$ cat src/rtl/tx_frame_scheduler.sv
// Two-source, frame-granular transmit scheduler in front of the 64-bit MAC TX stream.
// Optional build macro TX_SCHED_PRIORITY_EN: source 0 always wins contention instead of round-robin.

module tx_frame_scheduler #(
  parameter int DATA_WIDTH = 64,
  parameter int IPG_CYCLES = 1,
  parameter int CNT_WIDTH  = 16
) (
  input  logic                      i_clk,
  input  logic                      i_reset_n,
  input  logic [DATA_WIDTH-1:0]     s0_axis_tdata,
  input  logic [DATA_WIDTH/8-1:0]   s0_axis_tkeep,
  input  logic                      s0_axis_tvalid,
  input  logic                      s0_axis_tlast,
  output logic                      s0_axis_tready,
  input  logic [DATA_WIDTH-1:0]     s1_axis_tdata,
  input  logic [DATA_WIDTH/8-1:0]   s1_axis_tkeep,
  input  logic                      s1_axis_tvalid,
  input  logic                      s1_axis_tlast,
  output logic                      s1_axis_tready,
  output logic [DATA_WIDTH-1:0]     m_axis_tdata,
  output logic [DATA_WIDTH/8-1:0]   m_axis_tkeep,
  output logic                      m_axis_tvalid,
  output logic                      m_axis_tlast,
  input  logic                      m_axis_tready,
  output logic [1:0]                o_grant,
  output logic [CNT_WIDTH-1:0]      o_frames0,
  output logic [CNT_WIDTH-1:0]      o_frames1
);

  typedef enum logic [1:0] {
    ST_IDLE,
    ST_PASS,
    ST_GAP
  } state_t;

  localparam logic [7:0] IPG_LOAD = (IPG_CYCLES > 0) ? 8'(IPG_CYCLES - 1) : 8'd0;
  localparam logic [CNT_WIDTH-1:0] CNT_ONE = CNT_WIDTH'(1);

  state_t                 state_reg;
  logic [1:0]             grant_reg;
  logic [7:0]             gap_cnt_reg;
  logic [CNT_WIDTH-1:0]   frames0_reg;
  logic [CNT_WIDTH-1:0]   frames1_reg;
  logic                   pick_src;
  logic                   in_pass;
  logic                   beat_fire;
`ifdef TX_SCHED_PRIORITY_EN
`else
  logic                   last_reg;
`endif

  // pick_src is the index of the source that wins arbitration this cycle
  always_comb begin
`ifdef TX_SCHED_PRIORITY_EN
    pick_src = !s0_axis_tvalid;
`else
    if (s0_axis_tvalid && s1_axis_tvalid) begin
      pick_src = !last_reg;
    end else begin
      pick_src = !s0_axis_tvalid;
    end
`endif
  end

  assign in_pass = (state_reg == ST_PASS);

  always_comb begin
    m_axis_tdata   = grant_reg[1] ? s1_axis_tdata : s0_axis_tdata;
    m_axis_tkeep   = grant_reg[1] ? s1_axis_tkeep : s0_axis_tkeep;
    m_axis_tlast   = grant_reg[1] ? s1_axis_tlast : s0_axis_tlast;
    m_axis_tvalid  = in_pass && ((grant_reg[0] && s0_axis_tvalid) ||
                                 (grant_reg[1] && s1_axis_tvalid));
    s0_axis_tready = in_pass && grant_reg[0] && m_axis_tready;
    s1_axis_tready = in_pass && grant_reg[1] && m_axis_tready;
  end

  assign beat_fire = m_axis_tvalid && m_axis_tready;

  always_ff @(posedge i_clk or negedge i_reset_n) begin
    if (!i_reset_n) begin
      state_reg   <= ST_IDLE;
      grant_reg   <= 2'b00;
      gap_cnt_reg <= 8'd0;
      frames0_reg <= '0;
      frames1_reg <= '0;
`ifdef TX_SCHED_PRIORITY_EN
`else
      last_reg    <= 1'b1;
`endif
    end else begin
      case (state_reg)
        ST_IDLE: begin
          if (s0_axis_tvalid || s1_axis_tvalid) begin
            grant_reg <= pick_src ? 2'b10 : 2'b01;
`ifdef TX_SCHED_PRIORITY_EN
`else
            last_reg  <= pick_src;
`endif
            state_reg <= ST_PASS;
          end
        end
        ST_PASS: begin
          // grant is held through tvalid bubbles; only a tlast transfer releases it
          if (beat_fire && m_axis_tlast) begin
            if (grant_reg[0]) begin
              frames0_reg <= frames0_reg + CNT_ONE;
            end else begin
              frames1_reg <= frames1_reg + CNT_ONE;
            end
            grant_reg <= 2'b00;
            if (IPG_CYCLES == 0) begin
              state_reg <= ST_IDLE;
            end else begin
              gap_cnt_reg <= IPG_LOAD;
              state_reg   <= ST_GAP;
            end
          end
        end
        ST_GAP: begin
          if (gap_cnt_reg == 8'd0) begin
            state_reg <= ST_IDLE;
          end else begin
            gap_cnt_reg <= gap_cnt_reg - 8'd1;
          end
        end
        default: begin
          state_reg <= ST_IDLE;
          grant_reg <= 2'b00;
        end
      endcase
    end
  end

  assign o_grant   = grant_reg;
  assign o_frames0 = frames0_reg;
  assign o_frames1 = frames1_reg;

endmodule

$ cat config.mk
export PLATFORM = asap7
export DESIGN_NAME = tx_frame_scheduler
export DESIGN_NICKNAME = d
export VERILOG_FILES = /design/src/rtl/tx_frame_scheduler.sv
export SDC_FILE = /design/constraint.sdc
export NUM_CORES = 1
export LEC_CHECK = 0
export BUFFER_PORTS_ARGS = -buffer_cell BUFx2_ASAP7_75t_R
export CORE_UTILIZATION = 40
export CORNER = TC
export CTS_BUF_LIST = BUFx4_ASAP7_75t_R
export DETAILED_ROUTE_END_ITERATION = 16
export PLACE_DENSITY = 0.83
export SLEW_MARGIN = 20
export SYNTH_ARGS = -nofsm -noshare
export SYNTH_HDL_FRONTEND = slang
export SYNTH_SLANG_ARGS = --single-unit
$ cat constraint.sdc
# times in ps, capacitances in fF
create_clock -name i_clk -period 366 [get_ports i_clk]
set_input_delay 18.3 -clock i_clk [delete_from_list [all_inputs] [get_ports i_clk]]
set_output_delay 18.3 -clock i_clk [all_outputs]
set_load 3 [all_outputs]
==> impl_metrics.yaml, run 1 <==
global_routing:
  overflow: 0
  grt-busiest-layer: "M2"
  grt_util_m2: 0.2166
  grt_pass1_vias: 4651
  grt_use_m4: 0.04549
  grt_pass1_wl_mm: 2.290
  gr-usage-all-layers: 0.1053
  use_m3: 0.1849
  grt_max_degree: 74
sta:
  fin_crit_ps: 334.3
  setup_viol: 0
  hold_viol: 0
  rsz0062_at_grt: "no"
  clock_skew_ps: 3.831
  clock.fmax_ghz: 2.991
  fin_tns_setup_ps: 0
  timing.final.crit_share: 0.9135
  hold-worst-slack_ps: 9.553
  slew_headroom: 0.4364
  tightest_slew_ps: 180.3
  slew_viol_final: 0
setup_path:
  cp_data_arrival_time_ps: 316
  path_cells: "INVx2 > BUFx3 > AO21x1 > BUFx2"
  r2r_end: "o_frames1[13]$_DFFE_PN0P_"
  reg2reg_depth: 5
  crit_type: "reg -> out"
  rrSetupSlack_ps: 45
  slowest_delay_ps: 76
  cp-start-kind: "flop"
  r2r_start: "o_frames1[0]$_DFFE_PN0P_"
  path_max_fanout: 73
  required_ps: 348
  cp-endpoint: "m_axis_tkeep[5]"
  crit_start: "o_grant[1]$_DFFE_PN0P_"
  crit_path_end_kind: "primary output"
  cp_slowest_cell: "BUFx3"
drt:
  dr.pass1.iters: 3
  drt_iter0_markers: 82
  drc: 0
  route.m4.wl_um: 285
  m2Wirelength_um: 455
  avgViaCountPerCell: 6.424
  via_count: 4927
  wl_m3_um: 623
  antenna_left: 0
  post_drt_wl_per_cell_um: 2.050
  wl_mm: 1.572
clock_network:
  clockBufferDepth: 2
  numCtsBuffers: 5
  cts.clk_slew.worst_paths_ps: 27
  cts_sinks: 45
  cts_setup_buffers: 0
  cts_resized: 0
  hold_buffers: 4
  clock_latency_ps: 58
  cts_tree: "built"
  cts_htree_levels: 2
  cts_root_buffer: "BUFx4"
floorplanning:
  start_util: 0.4131
  fp.dieW_um: 13.08
  fp.dieH_um: 13.08
  core_um2: 119.0
  fp.dieArea_um2: 171.2
  rows: 40
  num_io_pins: 261
yosys:
  ys.flop_type: "DFFASRHQNx1"
  synth.cell_area_um2: 49.15
  ys_seq_elements: 45
  yosysTopAreaCellShare: 0.3471
  synthCells: 387
  synth_most_common_cell: "AND2x2"
  synth_top_area_cell: "DFFASRHQNx1"
  synthTopCellsByCount: "AND2x2 (82), AO21x1 (77), DFFASRHQNx1 (45)"
  netlist_top_cells_area: "DFFASRHQNx1 (35%), AND2x2 (15%), AO21x1 (14%)"
  synth-seq-area-share: 0.3471
  synth_area_per_cell_um2: 0.1270
  synthArstFlopShare: 1.000
  synth_cell_type_count: 33
  yosys_warnings: 1
placed_design:
  place_hpwl_mm: 1.341
  port_buffers: 260
  gp_congestion: 0.5763
hold_path:
  min_path_type: "in -> reg"
power_and_ir_drop:
  ir_drop_mv: 5.317
  p_leak_nw: 57.52
  p_per_area_nw_per_um2: 10730
status:
  status: "complete, no violations"
final_layout:
  n_antenna_cell: 0
  syn_to_final_growth_pct: 46.99
  nets: 837
  drive_gt1_frac: 0.5924
job:
  maxCapViolCount: 0
kinds of logic (layout without fill, tap and decap cells):
family	after synthesis	after routing	synth area share
AO/OA/AOI/OAI	103	103	0.2091
XOR/XNOR	31	31	0.1020
buffers and inverters	62	318	0.07001
flip-flops	45	45	0.3471
other	1	45	0.0008899
AND/OR/NAND/NOR	145	145	0.2708
worst max-delay path, delay by kind of cell (launching register included):
kind / cells / cell delay [ps]
AO/OA/AOI/OAI: 1 / 36
buffers and inverters: 3 / 126
flip-flops: 1 / 71
power breakdown:
part	leakage (nW)	switching, mW	internal [mW]	total (mW)
Clock	0.827	0.0489	0.0280	0.0769
Combinational	49.7	0.272	0.246	0.518
Sequential	7.05	0.0366	0.144	0.181
per-layer routing:
layer	up-vias	share of wire
M7	-	0
M6	0	0
M5	0	0.13
M4	150	0.18
M3	435	0.40
M2	2491	0.29
M1	1851	-
how the worst min path moves through the flow:
stage / startpoint / endpoint / slack [ps] / cells after the start
floorplan: i_reset_n / last_reg$_DFFE_PN1P_ / -8 / 0
global placement: i_reset_n / o_frames0[14]$_DFFE_PN0P_ / 36 / 1
detailed placement: i_reset_n / o_frames0[13]$_DFFE_PN0P_ / 36 / 1
CTS: s0_axis_tvalid / last_reg$_DFFE_PN1P_ / 0.8 / 3
global route: s1_axis_tvalid / last_reg$_DFFE_PN1P_ / 8 / 4
finish: s1_axis_tvalid / last_reg$_DFFE_PN1P_ / 10 / 4
placed cells by master (no fill, tap or decap), types with 4 or more instances in the layout:
cell | netlist | routed
BUFx2 | 18 | 265
OR2x2 | 5 | 5
XNOR2x2 | 27 | 27
INVx1 | 38 | 37
OAI21x1 | 6 | 6
OA211x2 | 4 | 4
AND2x2 | 82 | 82
BUFx4 | 0 | 5
OR4x2 | 4 | 4
OR3x1 | 16 | 16
BUFx3 | 4 | 5
AND3x1 | 8 | 8
INVx2 | 2 | 4
OR4x1 | 14 | 14
TIEHIx1 | 1 | 45
AOI21x1 | 4 | 4
NAND2x1 | 5 | 5
OR5x1 | 6 | 6
AO21x1 | 77 | 77
DFFASRHQNx1 | 45 | 45
stage by stage:
stage | instances | area [um2] | setup WS (ps) | power [mW] | util
after floorplan | 431 | 51.07 | 53.72 | 0.5512 | -
after global placement | 754 | 71.15 | 50.06 | 0.6957 | 0.5980
after detailed placement | 754 | 71.15 | 47.90 | 0.7016 | 0.5980
after CTS | 766 | 72.17 | 39.33 | 0.7770 | 0.6066
after global routing | 767 | 72.24 | 21.35 | 0.8042 | 0.6072
final | 767 | 72.24 | 31.65 | 0.7753 | 0.6072
final cells by class:
| type | instances | area, um2 |
|---|---|---|
| fillers | 627 | 46.73 |
| flip-flops and latches | 45 | 17.06 |
| clock inverters | 3 | 0.2187 |
| well taps | 80 | 2.333 |
| repair buffers | 270 | 19.76 |
| multi-input cells | 279 | 28.61 |
| tie cells | 45 | 1.968 |
| inverters | 40 | 1.793 |
| clock buffers | 5 | 0.5103 |
(Power assumes the default switching activity.)
==> inputs of run 2 (changes only) <==
--- a/config.mk
+++ b/config.mk
@@ -5,12 +5,13 @@
 export SDC_FILE = /design/constraint.sdc
 export NUM_CORES = 1
 export LEC_CHECK = 0
+export ABC_AREA = 1
 export BUFFER_PORTS_ARGS = -buffer_cell BUFx2_ASAP7_75t_R
 export CORE_UTILIZATION = 40
 export CORNER = TC
 export CTS_BUF_LIST = BUFx4_ASAP7_75t_R
 export DETAILED_ROUTE_END_ITERATION = 16
-export PLACE_DENSITY = 0.83
+export PLACE_DENSITY = 0.81
 export SLEW_MARGIN = 20
 export SYNTH_ARGS = -nofsm -noshare
 export SYNTH_HDL_FRONTEND = slang
==> impl_metrics.yaml, run 2 <==
sta:
  tightest_slew_ps: 200.6
  fin_tns_setup_ps: 0
  slew_headroom: 0.3732
  worst_slack_ps: 20.57
  setup_viol: 0
  clock.fmax_ghz: 2.895
  timing.final.crit_share: 0.9438
  slew_viol_final: 0
  hold_viol: 0
  fin_crit_ps: 345.4
  clock_skew_ps: 3.776
  rsz0062_at_grt: "no"
  hold-worst-slack_ps: 9.259
hold_path:
  min_path_type: "in -> async"
final_layout:
  nets: 899
  n_antenna_cell: 0
  layout_commonest_cell: "BUFx2"
  syn_to_final_growth_pct: 41.72
  final_area_um2: 78.40
  drive_gt1_frac: 0.5367
  mostFrequentLayoutCells: "BUFx2 (261), AND2x2 (81), AO21x1 (77), INVx1 (50)"
placed_design:
  post-place-ws_ps: 63.84
  dpl_cell_area_um2: 77.58
  port_buffers: 260
  place_hpwl_mm: 1.417
  gp_congestion: 0.6717
power_and_ir_drop:
  combPwrFrac: 0.330
  intPower_mw: 0.1811
  power_mw: 0.2661
  ir_drop_mv: 1.388
  pwr-share-seq: 0.376
  p_per_area_nw_per_um2: 3394
  sw_frac_of_total: 0.3194
  clkPwrFrac: 0.294
  p_switching_mw: 0.08499
  p_leak_nw: 66.58
global_routing:
  grt_max_degree: 74
  overflow: 0
  gr-usage-all-layers: 0.1028
  grt_pass1_vias: 4995
  grt_pass1_wl_mm: 2.495
clock_network:
  clock_latency_ps: 58
  cts_sinks: 45
  cts_root_buffer: "BUFx4"
  numCtsBuffers: 5
  clockBufferDepth: 2
  cts_tree: "built"
  cts_htree_levels: 2
  cts.clk_slew.worst_paths_ps: 25
drt:
  antenna_left: 0
  avgViaCountPerCell: 6.114
  wl_mm: 1.628
  via_count: 5105
  drc: 0
  post_drt_wl_per_cell_um: 1.950
  dr.pass1.iters: 3
  drt_iter0_markers: 121
yosys:
  synth_cell_type_count: 26
  ys_seq_elements: 45
  synth_top_area_cell: "DFFASRHQNx1"
  synthTopCellsByCount: "AND2x2 (81), AO21x1 (77), INVx1 (50)"
  synth_most_common_cell: "AND2x2"
  synthCells: 451
  ys.flop_type: "DFFASRHQNx1"
  synth.cell_area_um2: 55.32
  synth_area_per_cell_um2: 0.1227
  netlist_top_cells_area: "DFFASRHQNx1 (31%), AND2x2 (13%), AO21x1 (12%)"
  synthArstFlopShare: 1.000
  yosysTopAreaCellShare: 0.3084
  synth-seq-area-share: 0.3084
  yosys_warnings: 1
setup_path:
  path_max_fanout: 73
  crit_start: "o_grant[1]$_DFFE_PN0P_"
  cp-start-kind: "flop"
  crit_path_end_kind: "primary output"
  r2r_start: "state_reg[1]$_DFFE_PN0P_"
  cp_data_arrival_time_ps: 327
  crit_type: "reg -> out"
  required_ps: 348
floorplanning:
  fp.dieArea_um2: 189.3
  start_util: 0.4066
  fp.dieH_um: 13.76
  num_io_pins: 261
  rows: 43
  fp.dieW_um: 13.76
  core_um2: 136.0
status:
  status: "complete, no violations"
job:
  maxCapViolCount: 0
## run 2: cell count changes in the layout (fill, tap and decap cells not counted), moves of 10 or more
cell,previous run,this run
OAI21x1,6,22
INVx1,37,50
OR4x1,14,0
OR3x1,16,1
XOR2x2,1,20
NAND3x1,1,11
AOI21x1,4,15
NOR2x1,1,32
NAND2x1,5,36
NAND2x2,0,11
XNOR2x2,27,0
## run 2: cell families (layout without fill, tap and decap cells)
| family | after synthesis | in the layout | synth area share |
|---|---|---|---|
| DFF | 45 | 45 | 0.3084 |
| buffers and inverters | 72 | 326 | 0.06985 |
| and+or+nand+nor | 193 | 193 | 0.3495 |
| other | 1 | 45 | 0.0007907 |
| xor gates and xnor gates | 22 | 22 | 0.06431 |
| AOI/OAI and AO/OA | 118 | 118 | 0.2072 |
## run 2: final timing paths
path	to	slack (ps)	cells past startpoint
setup / recovery	m_axis_tdata[0]	21	4
hold / removal	o_frames0[6]$_DFFE_PN0P_	9	2
setup reg to reg	o_frames0[8]$_DFFE_PN0P_	59	7
hold reg to reg	gap_cnt_reg[2]$_DFFE_PN0P_	57	1
max in group asynchronous	last_reg$_DFFE_PN1P_	275	2
min in group i_clk	state_reg[0]$_DFFE_PN0P_	11	4
## run 2: repair_timing
action,4_1_cts,5_1_grt
hold endpoints to repair,29,0
resized for setup,0,0
hold buffers,1,0
setup buffers,0,0
## run 2: layout make-up
cell class                 count  area (um2)
fill                         694       57.65
multi-input combinational    333       34.35
timing repair buffer         264       19.29
sequential                    45       17.06
tap                           86       2.508
inverter                      54       2.479
tie                           45       1.968
clock buffer                   6      0.6124
clock inverter                 2      0.1312
## run 2: layer usage
metal | GRT usage | wire (um) | up-vias
M1 | - | - | 1965
M2 | 0.2000 | 514 | 2543
M3 | 0.1852 | 676 | 464
M4 | 0.05116 | 239 | 133
M5 | 0.07631 | 197 | 0
M6 | 0 | 0 | 0
M7 | 0 | 0 | -
## run 2: per-stage QoR
stage / util / instances
CTS: 0.5763 / 835
global route: 0.5763 / 835
finish: 0.5763 / 835
global placement: 0.5703 / 826
detailed placement: 0.5703 / 826
floorplan: - / 495
## run 2: worst max-delay path, cell delays in order, from the launching register on
cell,delay [ps]
DFFASRHQNx1,78
INVx2,27
BUFx3,77
AO21x1,38
BUFx2,27
## run 2: power groups by stage
stage	sequential, mW	clock, mW	combinational (mW)
5_1_grt	0.0999	0.0843	0.0913
2_1_floorplan	0.103	0	0.0407
6_report	0.100	0.0784	0.0878
3_3_place_gp	0.103	0	0.0870
4_1_cts	0.100	0.0803	0.0878
3_5_place_dp	0.103	0	0.0875
==> inputs of run 3 (changes only) <==
--- a/config.mk
+++ b/config.mk
@@ -9,7 +9,7 @@
 export BUFFER_PORTS_ARGS = -buffer_cell BUFx2_ASAP7_75t_R
 export CORE_UTILIZATION = 40
 export CORNER = TC
-export CTS_BUF_LIST = BUFx4_ASAP7_75t_R
+export CTS_BUF_LIST = BUFx16f_ASAP7_75t_R
 export DETAILED_ROUTE_END_ITERATION = 16
 export PLACE_DENSITY = 0.81
 export SLEW_MARGIN = 20
==> constraint.sdc (replaced) <==
# times in ps, capacitances in fF
create_clock -name i_clk -period 425 [get_ports i_clk]
set_input_delay 21.25 -clock i_clk [delete_from_list [all_inputs] [get_ports i_clk]]
set_output_delay 21.25 -clock i_clk [all_outputs]
set_load 3 [all_outputs]
==> impl_metrics.yaml, run 3 (same netlist as run 2, synthesis figures left out) <==
sta:
  timing.final.crit_share: 0.7664
  hold_viol: 0
  tightest_slew_ps: 172.2
  worst_slack_ps: 99.26
  slew_headroom: 0.4619
  clock.fmax_ghz: 3.070
  rsz0062_at_grt: "no"
  clock_skew_ps: 2.974
  fin_crit_ps: 325.7
  setup_viol: 0
  fin_tns_setup_ps: 0
  slew_viol_final: 0
placed_design:
  gp_congestion: 0.6769
  post-place-ws_ps: 118.3
  port_buffers: 260
  place_hpwl_mm: 1.415
setup_path:
  cp_top_family: "buffers and inverters"
  cp-start-kind: "flop"
  r2r_start: "state_reg[1]$_DFFE_PN0P_"
  path_cells: "INVx2 > BUFx3 > AO21x1 > BUFx2"
  crit_path_end_kind: "primary output"
  slowest_delay_ps: 77
  path_max_fanout: 72
  cp_num_cells: 4
  cp_data_arrival_time_ps: 304
  r2r_end: "o_frames0[8]$_DFFE_PN0P_"
  rrSetupSlack_ps: 115
  crit_type: "reg -> out"
  required_ps: 404
  cp_slowest_cell: "BUFx3"
  crit_buf_inv: 3
  reg2reg_depth: 7
job:
  maxCapViolCount: 0
drt:
  post_drt_wl_per_cell_um: 1.957
  wl_mm: 1.634
  drc: 0
  drt_iter0_markers: 99
  route.m4.wl_um: 246
  antenna_left: 0
  wl_m3_um: 676
  avgViaCountPerCell: 6.247
  via_count: 5216
  m2Wirelength_um: 516
  dr.pass1.iters: 4
power_and_ir_drop:
  p_per_area_nw_per_um2: 3715
  p_leak_nw: 68.34
  ir_drop_mv: 1.989
global_routing:
  grt_pass1_wl_mm: 2.488
  grt_pass1_vias: 4939
  gr-usage-all-layers: 0.1017
  overflow: 0
  grt_max_degree: 73
final_layout:
  drive_gt1_frac: 0.5367
  n_antenna_cell: 0
  layout_commonest_cell: "BUFx2"
  mostFrequentLayoutCells: "BUFx2 (261), AND2x2 (81), AO21x1 (77), INVx1 (50)"
  nets: 899
  syn_to_final_growth_pct: 43.59
clock_network:
  cts_root_buffer: "BUFx16f"
  numCtsBuffers: 5
  clockBufferDepth: 2
  cts.clk_slew.worst_paths_ps: 11
  cts_setup_buffers: 0
  clock_latency_ps: 42
  cts_htree_levels: 2
  cts_tree: "built"
  cts_sinks: 45
floorplanning:
  fp.dieArea_um2: 189.3
  fp.dieW_um: 13.76
  core_um2: 136.0
  num_io_pins: 261
  rows: 43
  start_util: 0.4066
  fp.dieH_um: 13.76
hold_path:
  min_path_type: "in -> async"
status:
  status: "complete, no violations"
## run 3: cell types whose count changed in the layout (fill, tap and decap cells not counted), sizes merged
cell,before,now
BUF,270,269
INV,56,57
## run 3: layout make-up
| type | instances | area [um2] |
|---|---|---|
| tap | 86 | 2.508 |
| sequential | 45 | 17.06 |
| tie | 45 | 1.968 |
| inverter | 54 | 2.479 |
| clock inverter | 3 | 0.1750 |
| timing repair buffer | 264 | 19.29 |
| multi-input combinational | 333 | 34.35 |
| fill | 691 | 56.61 |
| clock buffer | 5 | 1.604 |
## run 3: worst max-delay path by stage
stage	to	startpoint
after global routing	m_axis_tdata[19]	o_grant[1]$_DFFE_PN0P_
after floorplan	o_frames1[2]$_DFFE_PN0P_	o_grant[0]$_DFFE_PN0P_
after CTS	m_axis_tdata[0]	o_grant[1]$_DFFE_PN0P_
final	m_axis_tdata[19]	o_grant[1]$_DFFE_PN0P_
after global placement	o_frames1[4]$_DFFE_PN0P_	o_grant[1]$_DFFE_PN0P_
after detailed placement	o_frames1[4]$_DFFE_PN0P_	o_grant[1]$_DFFE_PN0P_
## run 3: stage by stage
| step | hold slack (ps) | instances | utilization | total power [mW] | area, um2 |
|---|---|---|---|---|---|
| after floorplan | -5.418 | 495 | - | 0.1240 | 57.24 |
| after global routing | 10.81 | 835 | 0.5839 | 0.3034 | 79.43 |
| after detailed placement | 39.84 | 826 | 0.5703 | 0.1644 | 77.58 |
| final | 8.178 | 835 | 0.5839 | 0.2951 | 79.43 |
| after global placement | 38.98 | 826 | 0.5703 | 0.1640 | 77.58 |
| after CTS | 10.76 | 835 | 0.5839 | 0.2961 | 79.43 |
## run 3: power breakdown
part	switching (mW)	total [mW]	internal (mW)	leakage, nW
Clock	0.0492	0.132	0.0830	2.71
Combinational	0.0327	0.0757	0.0429	57.9
Sequential	0	0.0872	0.0872	7.78
## run 3: layer usage
layer	share of wire	up-vias	GRT usage
M4	0.15	136	0.03935
M3	0.41	481	0.1816
M1	-	1965	-
M7	0	-	0
M5	0.12	0	0.07436
M6	0	0	0
M2	0.32	2634	0.2112
## run 3: what timing repair did
item / CTS / global route
gates resized for setup: 0 / 0
hold buffers: 1 / 0
endpoints found under the hold margin: 20 / 0
